$ cat src/rtl/axis_uart_frame_tx.sv
// axis_uart_frame_tx: serialises one AXI-Stream beat as a UART frame: optional header character, then payload bytes MSB byte first.
// Ports: aclk/aresetn clock and synchronous active-low reset; s_axis_tdata/tvalid/tready payload input (accepted only when idle);
//        uart_tx serial line (idle high); busy high from handshake to end of last stop bit; frame_done one-cycle pulse at frame end.
module axis_uart_frame_tx #(
  parameter int CLKS_PER_BIT = 868,
  parameter int DATA_BYTES = 9,
  parameter int HEADER_EN = 1,
  parameter logic [7:0] HEADER = 8'hA5,
  parameter int PARITY_MODE = 0,
  parameter int STOP_BITS = 1
) (
  input  logic                    aclk,
  input  logic                    aresetn,
  input  logic [8*DATA_BYTES-1:0] s_axis_tdata,
  input  logic                    s_axis_tvalid,
  output logic                    s_axis_tready,
  output logic                    uart_tx,
  output logic                    busy,
  output logic                    frame_done
);
  localparam int BW = $clog2(CLKS_PER_BIT);
  localparam int CW = $clog2(DATA_BYTES + 1) + 1;
  localparam int DW = 8 * DATA_BYTES;
  if (CLKS_PER_BIT < 2) begin : g_bad_cpb
    $error("CLKS_PER_BIT must be >= 2");
  end
  if (DATA_BYTES < 1) begin : g_bad_bytes
    $error("DATA_BYTES must be >= 1");
  end
  if (HEADER_EN != 0 && HEADER_EN != 1) begin : g_bad_hdr
    $error("HEADER_EN must be 0 or 1");
  end
  if (PARITY_MODE < 0 || PARITY_MODE > 2) begin : g_bad_par
    $error("PARITY_MODE must be 0, 1 or 2");
  end
  if (STOP_BITS != 1 && STOP_BITS != 2) begin : g_bad_stop
    $error("STOP_BITS must be 1 or 2");
  end
  typedef enum logic [2:0] {IDLE, START, DATA, PARITY, STOP} state_t;
  state_t r_state, w_state;
  logic [BW-1:0] r_baud;
  logic [2:0] r_bit;
  logic r_stop;
  logic [CW-1:0] r_char;
  logic [DW-1:0] r_buf;
  logic [7:0] r_sh, w_byte;
  logic r_par, r_tx, r_ready, r_busy, r_done;
  logic w_tx, w_ready, w_busy, w_done, w_hs, w_tick, w_next;
  assign w_hs = s_axis_tvalid && r_ready && r_state == IDLE;
  assign w_tick = r_baud == BW'(CLKS_PER_BIT - 1);
  // Character to load: at handshake the header (or top payload byte), afterwards the top of the shift buffer.
  assign w_byte = w_hs ? (HEADER_EN != 0 ? HEADER : s_axis_tdata[DW-1 -: 8]) : r_buf[DW-1 -: 8];
  assign s_axis_tready = r_ready;
  assign uart_tx = r_tx;
  assign busy = r_busy;
  assign frame_done = r_done;
  always_comb begin
    w_state = r_state;
    w_tx = r_tx;
    w_ready = r_ready;
    w_busy = r_busy;
    w_done = 1'b0;
    w_next = 1'b0;
    case (r_state)
      IDLE: begin
        w_tx = 1'b1;
        w_ready = !w_hs;
        w_busy = w_hs;
        if (w_hs) begin
          w_state = START;
          w_tx = 1'b0;
        end
      end
      START: if (w_tick) begin
        w_state = DATA;
        w_tx = r_sh[0];
      end
      DATA: if (w_tick) begin
        if (r_bit != 3'd7) w_tx = r_sh[1];
        else if (PARITY_MODE != 0) begin
          w_state = PARITY;
          w_tx = r_par;
        end else begin
          w_state = STOP;
          w_tx = 1'b1;
        end
      end
      PARITY: if (w_tick) begin
        w_state = STOP;
        w_tx = 1'b1;
      end
      STOP: if (w_tick && r_stop == 1'(STOP_BITS - 1)) begin
        if (r_char == CW'(DATA_BYTES - 1 + HEADER_EN)) begin
          w_state = IDLE;
          w_ready = 1'b1;
          w_busy = 1'b0;
          w_done = 1'b1;
        end else begin
          w_state = START;
          w_tx = 1'b0;
          w_next = 1'b1;
        end
      end
      default: w_state = IDLE;
    endcase
  end
  always_ff @(posedge aclk) begin
    if (!aresetn) begin
      r_state <= IDLE;
      r_baud <= '0;
      r_bit <= '0;
      r_stop <= 1'b0;
      r_char <= '0;
      r_tx <= 1'b1;
      r_ready <= 1'b0;
      r_busy <= 1'b0;
      r_done <= 1'b0;
    end else begin
      r_state <= w_state;
      r_tx <= w_tx;
      r_ready <= w_ready;
      r_busy <= w_busy;
      r_done <= w_done;
      r_baud <= (r_state == IDLE || w_state != r_state || w_tick) ? '0 : r_baud + BW'(1);
      r_bit <= w_state != r_state ? '0 : r_bit + 3'(r_state == DATA && w_tick);
      r_stop <= w_state != r_state ? 1'b0 : r_stop ^ (r_state == STOP && w_tick);
      r_char <= r_state == IDLE ? '0 : r_char + CW'(w_next);
    end
  end
  // Payload buffer shifts up one byte per character; the active character shifts right, LSB on the line.
  always_ff @(posedge aclk) begin
    if (w_hs) r_buf <= HEADER_EN != 0 ? s_axis_tdata : s_axis_tdata << 8;
    else if (w_next) r_buf <= r_buf << 8;
    if (w_hs || w_next) begin
      r_sh <= w_byte;
      r_par <= ^w_byte ^ (PARITY_MODE == 2);
    end else if (r_state == DATA && w_tick) r_sh <= r_sh >> 1;
  end
endmodule

$ cat config.mk
export PLATFORM = asap7
export DESIGN_NAME = axis_uart_frame_tx
export DESIGN_NICKNAME = d
export VERILOG_FILES = /design/src/rtl/axis_uart_frame_tx.sv
export SDC_FILE = /design/constraint.sdc
export NUM_CORES = 1
export LEC_CHECK = 0
export BUFFER_PORTS_ARGS = -buffer_cell BUFx2_ASAP7_75t_R
export CORE_ASPECT_RATIO = 1.2
export CORE_MARGIN = 1
export CORE_UTILIZATION = 40
export CORNER = BC
export CTS_CLUSTER_DIAMETER = 40
export CTS_CLUSTER_SIZE = 24
export DETAILED_ROUTE_END_ITERATION = 6
export PLACE_DENSITY = 0.58
export SLEW_MARGIN = 30
export SYNTH_ARGS = -nofsm -noshare
export SYNTH_HDL_FRONTEND = slang
export SYNTH_SLANG_ARGS = --single-unit
$ cat constraint.sdc
# times in ps, capacitances in fF
create_clock -name aclk -period 280 [get_ports aclk]
set_input_delay 42 -clock aclk [delete_from_list [all_inputs] [get_ports aclk]]
set_output_delay 42 -clock aclk [all_outputs]
set_load 3 [all_outputs]
==> metrics.md, run 1 <==
| Metric | Value |
|---|---|
| Outcome | `completed` |
| Number of synthesis warnings | `1` |
| FF+latch count, synth | `106` |
| Post-synth cell types | `41` |
| Reg2reg setup slack | `33 ps` |
| Element type at the critical path end | `flip-flop` |
| Vias in the first global route | `4533` |
| Final Hold Vio Count | `0` |
| Largest net degree at the start of global routing | `67` |
| Crit-path cells | `OR4x1 -> OR3x1 -> OR4x2 -> AND2x4 -> AO21x1` |
| Syn Area/Cell | `0.135 sq um` |
| Number of max-cap violations | `0` |
| Initial Utilization | `40.7%` |
| Worst r2r path cells | `5` |
| H-tree lvl count | `3` |
| # DRC | `0` |
| Root buffer cell | `BUFx4` |
| Rows | `53` |
| Share of layout cells above drive strength 1 | `31.6%` |
| Syn Nets | `592` |
| HPWL after detailed placement | `950 um` |
| Startpoint types | `flip-flop` |
| Hold path startpoint | `s_axis_tdata[14]` |
| Required time of the critical path | `329 ps` |
| Slew Limit Headroom | `70.3%` |
| Die ar. | `231 sq um` |
| Worst-path maximum fanout | `51` |
| Worst-margin pin slew | `95.2 ps` |
| Aggregate routed wire length | `1360 um` |
| Mapped cell area | `69.8 sq um` |
| Dominant cell type by area after synthesis | `DFFHQNx1` |
| Die height | `16.5 um` |
| Final GP Congestion | `0.565` |
| R2r endpoint | `r_buf[59]` |
| Hold Slack | `3.01 ps` |
| Pwr Density | `17500 nW/um^2` |
| Die W | `14.1 um` |
| Final #Nets | `665` |
| Yosys top cell area share | `44.3%` |
| Main flop type after synthesis | `DFFHQNx1` |
| Slew Limit Fails | `0` |
| Most common cell in the netlist | `DFFHQNx1` |
| Clock power share | `26.8%` |
| Hold Crit Depth | `2` |
| RSZ-0062 raised after global routing | `false` |
| Setup TNS | `0 ps` |
| Inserted Clock Buffers | `9` |
| Top cells by area, synth | `DFFHQNx1, AO21x1, AO22x1` |
| Average wire per standard cell | `1.94 um` |
| Share of power burned in registers | `54.6%` |
| WL M3 | `639 um` |
| Cts hold-fix bufs | `0` |
| Post-CTS setup buffer count | `0` |
| Psw | `361 uW` |
| Max Buffers Root-to-Sink | `2` |
| Final Critical Period | `247 ps` |
| # diodes | `0` |
| CP arrival | `297 ps` |
| Clock insertion delay at the later pin of the skew report | `51 ps` |
| CTS tree | `built` |
| Top cell family by delay on the critical path | `simple AND/OR/NAND/NOR gates` |
| Post-synth ARST share | `0%` |
| CP max stage delay | `54 ps` |
| Vias per cell | `6.82` |
| Internal power | `1030 uW` |
| Peak supply drop | `0.00363 V` |
| Worst-path clk slew | `23 ps` |
| Slowest-stage cell, CP | `DFFHQNx1` |
| Starting DRT DRC Count | `173` |
| Buffers on Ports | `78` |
| I/O pins | `79` |
| Crit path buf inv count | `0` |
| Pleak | `0.0449 uW` |
| Combinational share of power | `18.6%` |
| Hold Path End | `r_buf[14]` |
| DRT M2 WL | `576 um` |
| Final period util | `88.3%` |
| Global-route wire length before repair | `2150 um` |
| Sw frac | `26.0%` |
| Clock skew | `4.83 ps` |
| Layout area overhead | `13.9%` |
| CP Class | `flip-flop to flip-flop` |
| All-layer global routing usage | `7.26%` |
| Final ANT Viol Nets | `0` |
| First-pass detailed-route iteration total | `4` |
| CTS sink cnt | `106` |
| F_max | `4050 MHz` |
| M4 wire len | `88 um` |
| # fillers | `890` |
| Total number of vias | `4781` |
| Gr ovfl total | `0` |
| Register area share after synthesis | `44.3%` |
| CTS resizes | `0` |
| Syn Inst Count | `517` |
| Setup Viol. Count Final | `0` |
| Hold crit path type | `input port to flip-flop` |
| Core area | `172 sq um` |
| Synth top cells by count | `DFFHQNx1, INVx1, AO21x1` |
| FF-to-FF Start | `r_baud[0]` |
[layout make-up]
type                    count  area, sq um  share of cell area, %
multi-input cells         292         31.9                   40.1
flip-flops and latches    106         30.9                   38.9
repair buffers             97         7.46                   9.39
inverters                  84         3.67                   4.62
well taps                 106         3.09                   3.89
clock buffers              11         1.59                   2.00
clock inverters             5        0.889                   1.12
[routing by layer]
metal,part of all wire [%],global-route usage [%]
M6,0,0
M7,0,0
M3,47,14.4
M2,42,16.5
M5,3.8,2.66
M4,6.5,1.87
[power by group through the flow]
stage / Clock (uW) / Sequential [uW] / Combinational [uW]
global placement: 0 / 782 / 255
CTS: 377 / 759 / 258
finish: 372 / 759 / 259
detailed placement: 0 / 782 / 256
global route: 393 / 763 / 275
floorplan: 0 / 778 / 218
[state kept, by name, indices dropped and copies added, names as in the netlist]
| signal | flops |
|---|---|
| busy | 1 |
| frame_done | 1 |
| r_baud | 10 |
| r_bit | 3 |
| r_buf | 72 |
| r_char | 5 |
| r_sh | 8 |
| r_state | 3 |
| r_stop | 1 |
| s_axis_tready | 1 |
| uart_tx | 1 |
[placed cells by master, fill, tap and decap left out, types with 4 or more instances in the layout]
master	n
DFFHQNx1	106
BUFx2	86
INVx1	84
AO21x1	61
AO22x1	40
OA211x2	22
AND3x1	22
NAND2x1	18
AND4x1	11
OR5x1	11
OR3x1	10
AND2x2	10
AO21x2	10
NOR2x1	9
BUFx4	9
AO221x1	8
OAI21x1	8
OA21x2	7
XNOR2x2	7
BUFx3	7
AOI21x1	5
AND4x2	4
BUFx6f	4
[metrics by stage]
| stage | utilization [%] | worst slack (ps) | instances | total power (uW) | area [sq um] |
|---|---|---|---|---|---|
| final | 46.3 | 32.9 | 701 | 1390 | 79.5 |
| after global routing | 46.3 | 23.2 | 701 | 1430 | 79.5 |
| after CTS | 46.0 | 36.7 | 693 | 1390 | 78.9 |
| after detailed placement | 44.6 | 34.9 | 677 | 1040 | 76.4 |
| after global placement | 44.6 | 37.5 | 677 | 1040 | 76.4 |
| after floorplan | - | 61.7 | 517 | 996 | 69.8 |
[cell families after synthesis]
logic type / synth area share [%]
AOI/OAI and AO/OA: 27.1
xor gates and xnor gates: 2.07
buffers and inverters: 10.0
DFF: 44.3
and+or+nand+nor: 16.5
[worst max-delay path by stage]
stage / end / start / cells after the start
after global routing: r_buf[24] / r_baud[0] / 5
after detailed placement: r_buf[20] / r_baud[0] / 6
after global placement: r_buf[17] / r_baud[0] / 6
after CTS: r_buf[20] / r_baud[0] / 6
after floorplan: r_char[2] / r_baud[0] / 7
final: r_buf[59] / r_baud[0] / 5
(Power assumes the default switching activity.)
==> run 2: changes to the inputs <==
--- a/config.mk
+++ b/config.mk
@@ -8,12 +8,11 @@
 export BUFFER_PORTS_ARGS = -buffer_cell BUFx2_ASAP7_75t_R
 export CORE_ASPECT_RATIO = 1.2
 export CORE_MARGIN = 1
-export CORE_UTILIZATION = 40
+export CORE_UTILIZATION = 58
 export CORNER = BC
 export CTS_CLUSTER_DIAMETER = 40
-export CTS_CLUSTER_SIZE = 24
 export DETAILED_ROUTE_END_ITERATION = 6
-export PLACE_DENSITY = 0.58
+export PLACE_DENSITY = 0.79
 export SLEW_MARGIN = 30
 export SYNTH_ARGS = -nofsm -noshare
 export SYNTH_HDL_FRONTEND = slang
==> run 2 against run 1 <==
Against the previous run: non-clock buffer count decreased by 4; critical endpoint is now r_bit[1]; sequential share of layout area increased by 0.41 points; largest cell class unchanged; setup slack improved by 1.6 ps.
==> metrics.md, run 2 (same netlist as run 1, synthesis figures left out) <==
| Metric | Value |
|---|---|
| Outcome | `completed` |
| Core area | `118 sq um (-31%)` |
| F_max | `4070 MHz (+0.65%)` |
| CTS resizes | `0 (unchanged)` |
| CP arrival | `295 ps (about the same)` |
| Gr ovfl total | `0 (unchanged)` |
| Slew Limit Fails | `0 (unchanged)` |
| Most flops, register | `r_buf` |
| Final GP Congestion | `0.512 (-9.3%)` |
| CTS tree | `built` |
| Clock skew | `4.69 ps (-0.137 ps)` |
| Global-route wire length before repair | `2070 um (-3.8%)` |
| Slew Limit Headroom | `75.3% (+5.0 points)` |
| Worst-margin pin slew | `79.2 ps (-16.0 ps)` |
| Buffers on Ports | `78 (unchanged)` |
| I/O pins | `79 (unchanged)` |
| Initial Utilization | `59.1% (+18 points)` |
| HPWL after detailed placement | `931 um (-2.0%)` |
| Pleak | `0.0451 uW (+0.51%)` |
| Total number of vias | `4830 (+1.0%)` |
| Most frequent cells in the layout | `DFFHQNx1, INVx1, BUFx2` |
| Rows | `44 (-17%)` |
| Largest regs | `r_buf (72), r_baud (10), r_sh (8)` |
| Die ar. | `168 sq um (-27%)` |
| Final period util | `87.7% (-0.57 points)` |
| Vias per cell | `7.11 (+4.3%)` |
| CTS sink cnt | `106 (unchanged)` |
| Inserted Clock Buffers | `9 (unchanged)` |
| Vias in the first global route | `4615 (+1.8%)` |
| Post-placement cell count | `660 (-2.5%)` |
| Number of max-cap violations | `0 (unchanged)` |
| Clock insertion delay at the later pin of the skew report | `50 ps (about the same)` |
| Clock power share | `29.4% (+2.6 points)` |
| Placed inst area | `75.9 sq um (-0.65%)` |
| Required time of the critical path | `330 ps (about the same)` |
| Layout area overhead | `12.7%` |
| Pwr Density | `18300 nW/um^2 (+4.7%)` |
| Pre-CTS setup slack | `37.8 ps (+2.96 ps)` |
| Setup TNS | `0 ps (unchanged)` |
| Die height | `14.0 um (-15%)` |
| Root buffer cell | `BUFx4` |
| Max FFs per register | `72 (unchanged)` |
| Share of power burned in registers | `52.7% (-1.9 points)` |
| Element type at the critical path end | `flip-flop` |
| Die W | `12.0 um (-15%)` |
| # diodes | `0 (unchanged)` |
| Worst-path maximum fanout | `15 (-71%)` |
| Starting DRT DRC Count | `171 (-1.2%)` |
| Most common cell after layout, fill and taps aside | `DFFHQNx1` |
| # DRC | `0 (unchanged)` |
| Setup Viol. Count Final | `0 (unchanged)` |
| Hold crit path type | `input port to flip-flop` |
| Final #Nets | `661 (-0.60%)` |
| CP Class | `flip-flop to flip-flop` |
| Worst-path clk slew | `25 ps (about the same)` |
| All-layer global routing usage | `9.20% (+1.9 points)` |
| Final Critical Period | `246 ps (-1.59 ps)` |
| # fillers | `607 (-32%)` |
| First-pass detailed-route iteration total | `4 (unchanged)` |
| Fin area | `78.7 sq um (-1.0%)` |
| Setup WS post-layout | `34.5 ps (+1.59 ps)` |
| Peak supply drop | `0.00696 V (+92%)` |
| Hold Slack | `2.13 ps (-0.886 ps)` |
| Share of layout cells above drive strength 1 | `31.1% (-0.46 points)` |
| Psw | `360 uW (-0.26%)` |
| Largest net degree at the start of global routing | `52 (-22%)` |
| Internal power | `1080 uW (+5.0%)` |
| Aggregate routed wire length | `1280 um (-5.5%)` |
| Startpoint types | `flip-flop` |
| Finished Layout Cells | `679 (-3.1%)` |
| Max Buffers Root-to-Sink | `2 (unchanged)` |
| Final Hold Vio Count | `0 (unchanged)` |
| Average wire per standard cell | `1.89 um (-2.5%)` |
| Final ANT Viol Nets | `0 (unchanged)` |
| Sw frac | `25.0% (-0.98 points)` |
| Combinational share of power | `17.9% (-0.7 points)` |
| RSZ-0062 raised after global routing | `false` |
| H-tree lvl count | `3 (unchanged)` |
run 2: cell count changes in the layout (fill, tap and decap cells not counted):
cell          before  now
INVx6              0    1
BUFx24             1    2
BUFx3              7    9
BUFx6f             4    3
INVx8              0    1
BUFx4f             0    1
BUFx2             86   81
CKINVDCx5p33       2    0
INVx3              2    0
run 2: layer usage:
metal  track usage [%]  routed length [um]
M3                18.8                 632
M6                   0                   0
M2                20.6                 505
M7                   0                   0
M5                2.82                  44
M4                2.45                 100
run 2: final cells by class:
type                    instances  area [sq um]  share of cell area, %
multi-input cells             292          31.9                   40.5
inverters                      84          3.67                   4.67
clock inverters                 3         0.365                  0.463
flip-flops and latches        106          30.9                   39.3
clock buffers                  13          2.14                   2.72
well taps                      88          2.57                   3.26
repair buffers                 93          7.13                   9.06
run 2: metrics by stage:
stage               utilization [%]  total power [uW]
finish                         66.6              1440
global route                   66.6              1470
CTS                            66.5              1440
detailed placement             64.3              1040
global placement               64.3              1030
floorplan                         -               996
run 2: critical path, stage by stage, from the launching register on:
cell      delay [ps]
DFFHQNx1          53
OR4x1             35
OR3x1             25
OR4x2             45
BUFx3             32
AO32x1            33
AND4x2            17
run 2: path summary, 6_finish.rpt:
path | startpoint | to | slack (ps) | cells after the start
setup / recovery | r_baud[0] | r_bit[1] | 34 | 6
hold / removal | s_axis_tdata[2] | r_buf[2] | 2 | 2
setup reg to reg | r_baud[0] | r_bit[1] | 34 | 6
hold reg to reg | r_sh[6] | r_sh[5] | 39 | 1
run 2: timing repair:
item	CTS	global route
endpoints found under the setup margin	0	0
setup buffers	0	0
hold buffers	0	3
endpoints found under the hold margin	0	3
run 2: power groups by stage:
stage          registers, uW  logic, uW  clock network (uW)
6_report                 759        258                 423
5_1_grt                  764        271                 438
4_1_cts                  760        257                 426
2_1_floorplan            778        218                   0
3_3_place_gp             782        252                   0
3_5_place_dp             783        255                   0
==> run 3: changes to the inputs <==
--- a/config.mk
+++ b/config.mk
@@ -6,6 +6,7 @@
 export NUM_CORES = 1
 export LEC_CHECK = 0
 export BUFFER_PORTS_ARGS = -buffer_cell BUFx2_ASAP7_75t_R
+export CAP_MARGIN = 20
 export CORE_ASPECT_RATIO = 1.2
 export CORE_MARGIN = 1
 export CORE_UTILIZATION = 58
==> constraint.sdc (replaced) <==
# times in ps, capacitances in fF
create_clock -name aclk -period 285 [get_ports aclk]
set_input_delay 42.75 -clock aclk [delete_from_list [all_inputs] [get_ports aclk]]
set_output_delay 42.75 -clock aclk [all_outputs]
set_load 3 [all_outputs]
==> run 3 against run 2 <==
Against the previous run: sequential share of layout area is 0.49 points higher; setup slack worse by 12 ps; highest routed layer unchanged; global-route usage grew 0.20 points; sequential cell count unchanged; largest power group unchanged; clock-buffer cell count fell by 2.
==> metrics.md, run 3 (same netlist as run 1, synthesis figures left out) <==
| Metric | Value |
|---|---|
| H-tree lvl count | `3 (unchanged)` |
| Worst-path maximum fanout | `23 (+8)` |
| HPWL after detailed placement | `905 um (-2.8%)` |
| Initial Utilization | `59.1% (unchanged)` |
| Pleak | `0.0441 uW (-2.1%)` |
| Hold crit path type | `input port to flip-flop` |
| Clock skew | `4.63 ps (-0.0632 ps)` |
| M4 wire len | `110 um (+10%)` |
| Peak supply drop | `0.00670 V (-3.7%)` |
| Final GP Congestion | `0.525 (+2.4%)` |
| Setup TNS | `0 ps (unchanged)` |
| CP Class | `flip-flop to flip-flop` |
| Most common cell after layout, fill and taps aside | `DFFHQNx1` |
| Gr ovfl total | `0 (unchanged)` |
| Max Buffers Root-to-Sink | `2 (unchanged)` |
| Largest regs | `r_buf (72), r_baud (10), r_sh (8)` |
| # fillers | `628 (+3.5%)` |
| Max FFs per register | `72 (unchanged)` |
| Cts hold-fix bufs | `0 (unchanged)` |
| Buffers on Ports | `78 (unchanged)` |
| I/O pins | `79 (unchanged)` |
| Starting DRT DRC Count | `166 (-2.9%)` |
| Slew Limit Headroom | `69.5% (-5.7 points)` |
| Number of max-cap violations | `0 (unchanged)` |
| Total number of vias | `4775 (-1.1%)` |
| CTS tree | `built` |
| Setup Viol. Count Final | `0 (unchanged)` |
| Most flops, register | `r_buf` |
| Final period util | `92.0% (+4.3 points)` |
| Rows | `44 (unchanged)` |
| # diodes | `0 (unchanged)` |
| Die W | `12.0 um (unchanged)` |
| Share of power burned in registers | `55.2% (+2.5 points)` |
| Final #Nets | `655 (-0.91%)` |
| Root buffer cell | `BUFx4` |
| Outcome | `completed` |
| Vias per cell | `7.11 (-0.11%)` |
| WL M3 | `612 um (-3.2%)` |
| Internal power | `1010 uW (-6.9%)` |
| # DRC | `0 (unchanged)` |
| Startpoint types | `flip-flop` |
| Final Hold Vio Count | `0 (unchanged)` |
| First-pass detailed-route iteration total | `3 (-1)` |
| F_max | `3810 MHz (-6.4%)` |
| CTS sink cnt | `106 (unchanged)` |
| Clock power share | `26.1% (-3.3 points)` |
| Global-route wire length before repair | `2110 um (+2.1%)` |
| Average wire per standard cell | `1.90 um (+0.41%)` |
| Share of layout cells above drive strength 1 | `30.3% (-0.83 points)` |
| Core area | `118 sq um (unchanged)` |
| Clock insertion delay at the later pin of the skew report | `51 ps (about the same)` |
| Post-CTS setup buffer count | `0 (unchanged)` |
| Combinational share of power | `18.6% (+0.7 points)` |
| CTS resizes | `0 (unchanged)` |
| Die height | `14.0 um (unchanged)` |
| Inserted Clock Buffers | `9 (unchanged)` |
| Element type at the critical path end | `flip-flop` |
| Largest net degree at the start of global routing | `52 (unchanged)` |
| Vias in the first global route | `4587 (-0.61%)` |
| Slew Limit Fails | `0 (unchanged)` |
| Layout area overhead | `11.4%` |
| All-layer global routing usage | `9.40% (+0.20 points)` |
| Worst-path clk slew | `23 ps (-2 ps)` |
| Layout Utilization | `65.8% (-0.82 points)` |
| Final Critical Period | `262 ps (+16.8 ps)` |
| Aggregate routed wire length | `1270 um (-0.62%)` |
| Final ANT Viol Nets | `0 (unchanged)` |
| Worst-margin pin slew | `97.5 ps (+18.3 ps)` |
| Die ar. | `168 sq um (unchanged)` |
| RSZ-0062 raised after global routing | `false` |
| Psw | `345 uW (-4.2%)` |
| DRT M2 WL | `507 um (+0.40%)` |
| Required time of the critical path | `334 ps (+4 ps)` |
| Most frequent cells in the layout | `DFFHQNx1, INVx1, BUFx2` |
| Sw frac | `25.6% (+0.55 points)` |
| Pwr Density | `17400 nW/um^2 (-5.1%)` |
| CP arrival | `311 ps (+16 ps)` |
## run 3: changes by cell type in the layout (fill, tap and decap cells not counted)
cell | previous run | this run
INVx8 | 1 | 0
BUFx2 | 81 | 78
INVx3 | 0 | 2
BUFx3 | 9 | 5
INVx5 | 1 | 0
BUFx24 | 2 | 1
BUFx4f | 1 | 0
BUFx6f | 3 | 4
INVx6 | 1 | 2
## run 3: final timing paths
kind	cells past startpoint	slack, ps	from	end
worst max register to register	6	23	r_baud[0]	r_buf[19]
worst min-delay path	2	3	s_axis_tdata[1]	r_buf[1]
worst min register to register	1	39	r_sh[6]	r_sh[5]
worst max-delay path	6	23	r_baud[0]	r_buf[19]
## run 3: area by class of cell
type,instances,area [sq um],share of cell area (%)
clock buffers,11,1.59,2.05
clock inverters,4,0.379,0.488
inverters,84,3.67,4.73
multi-input cells,292,31.9,41.0
flip-flops and latches,106,30.9,39.8
well taps,88,2.57,3.30
repair buffers,87,6.71,8.63
## run 3: per-stage QoR
step	instances	power, uW	area, sq um	setup WS [ps]	hold WS (ps)
final	672	1350	77.7	22.7	3.25
after global routing	672	1390	77.7	14.4	0.930
after CTS	672	1350	77.7	27.7	2.66
after detailed placement	657	1020	75.7	27.8	39.6
after global placement	657	1010	75.7	31.8	39.3
after floorplan	517	978	69.8	66.7	37.6
## run 3: critical path, stage by stage, from the launching register on
cell      delay (ps)
DFFHQNx1          53
OR4x1             35
OR3x1             40
OR4x2             41
BUFx3             28
OA211x2           38
AO21x2            18
## run 3: metal layers
layer	vias to the layer above	part of all wire [%]	GRT usage (%)
M1	1942	-	-
M2	2537	40	21.6
M3	247	48	18.6
M4	49	8.6	2.89
M5	0	3.4	2.62
M6	0	0	0
M7	-	0	0
## run 3: power groups by stage
stage	logic [uW]	registers (uW)	clock network, uW
global route	266	751	369
detailed placement	250	769	0
global placement	247	768	0
floorplan	214	764	0
finish	252	746	353
CTS	252	746	354
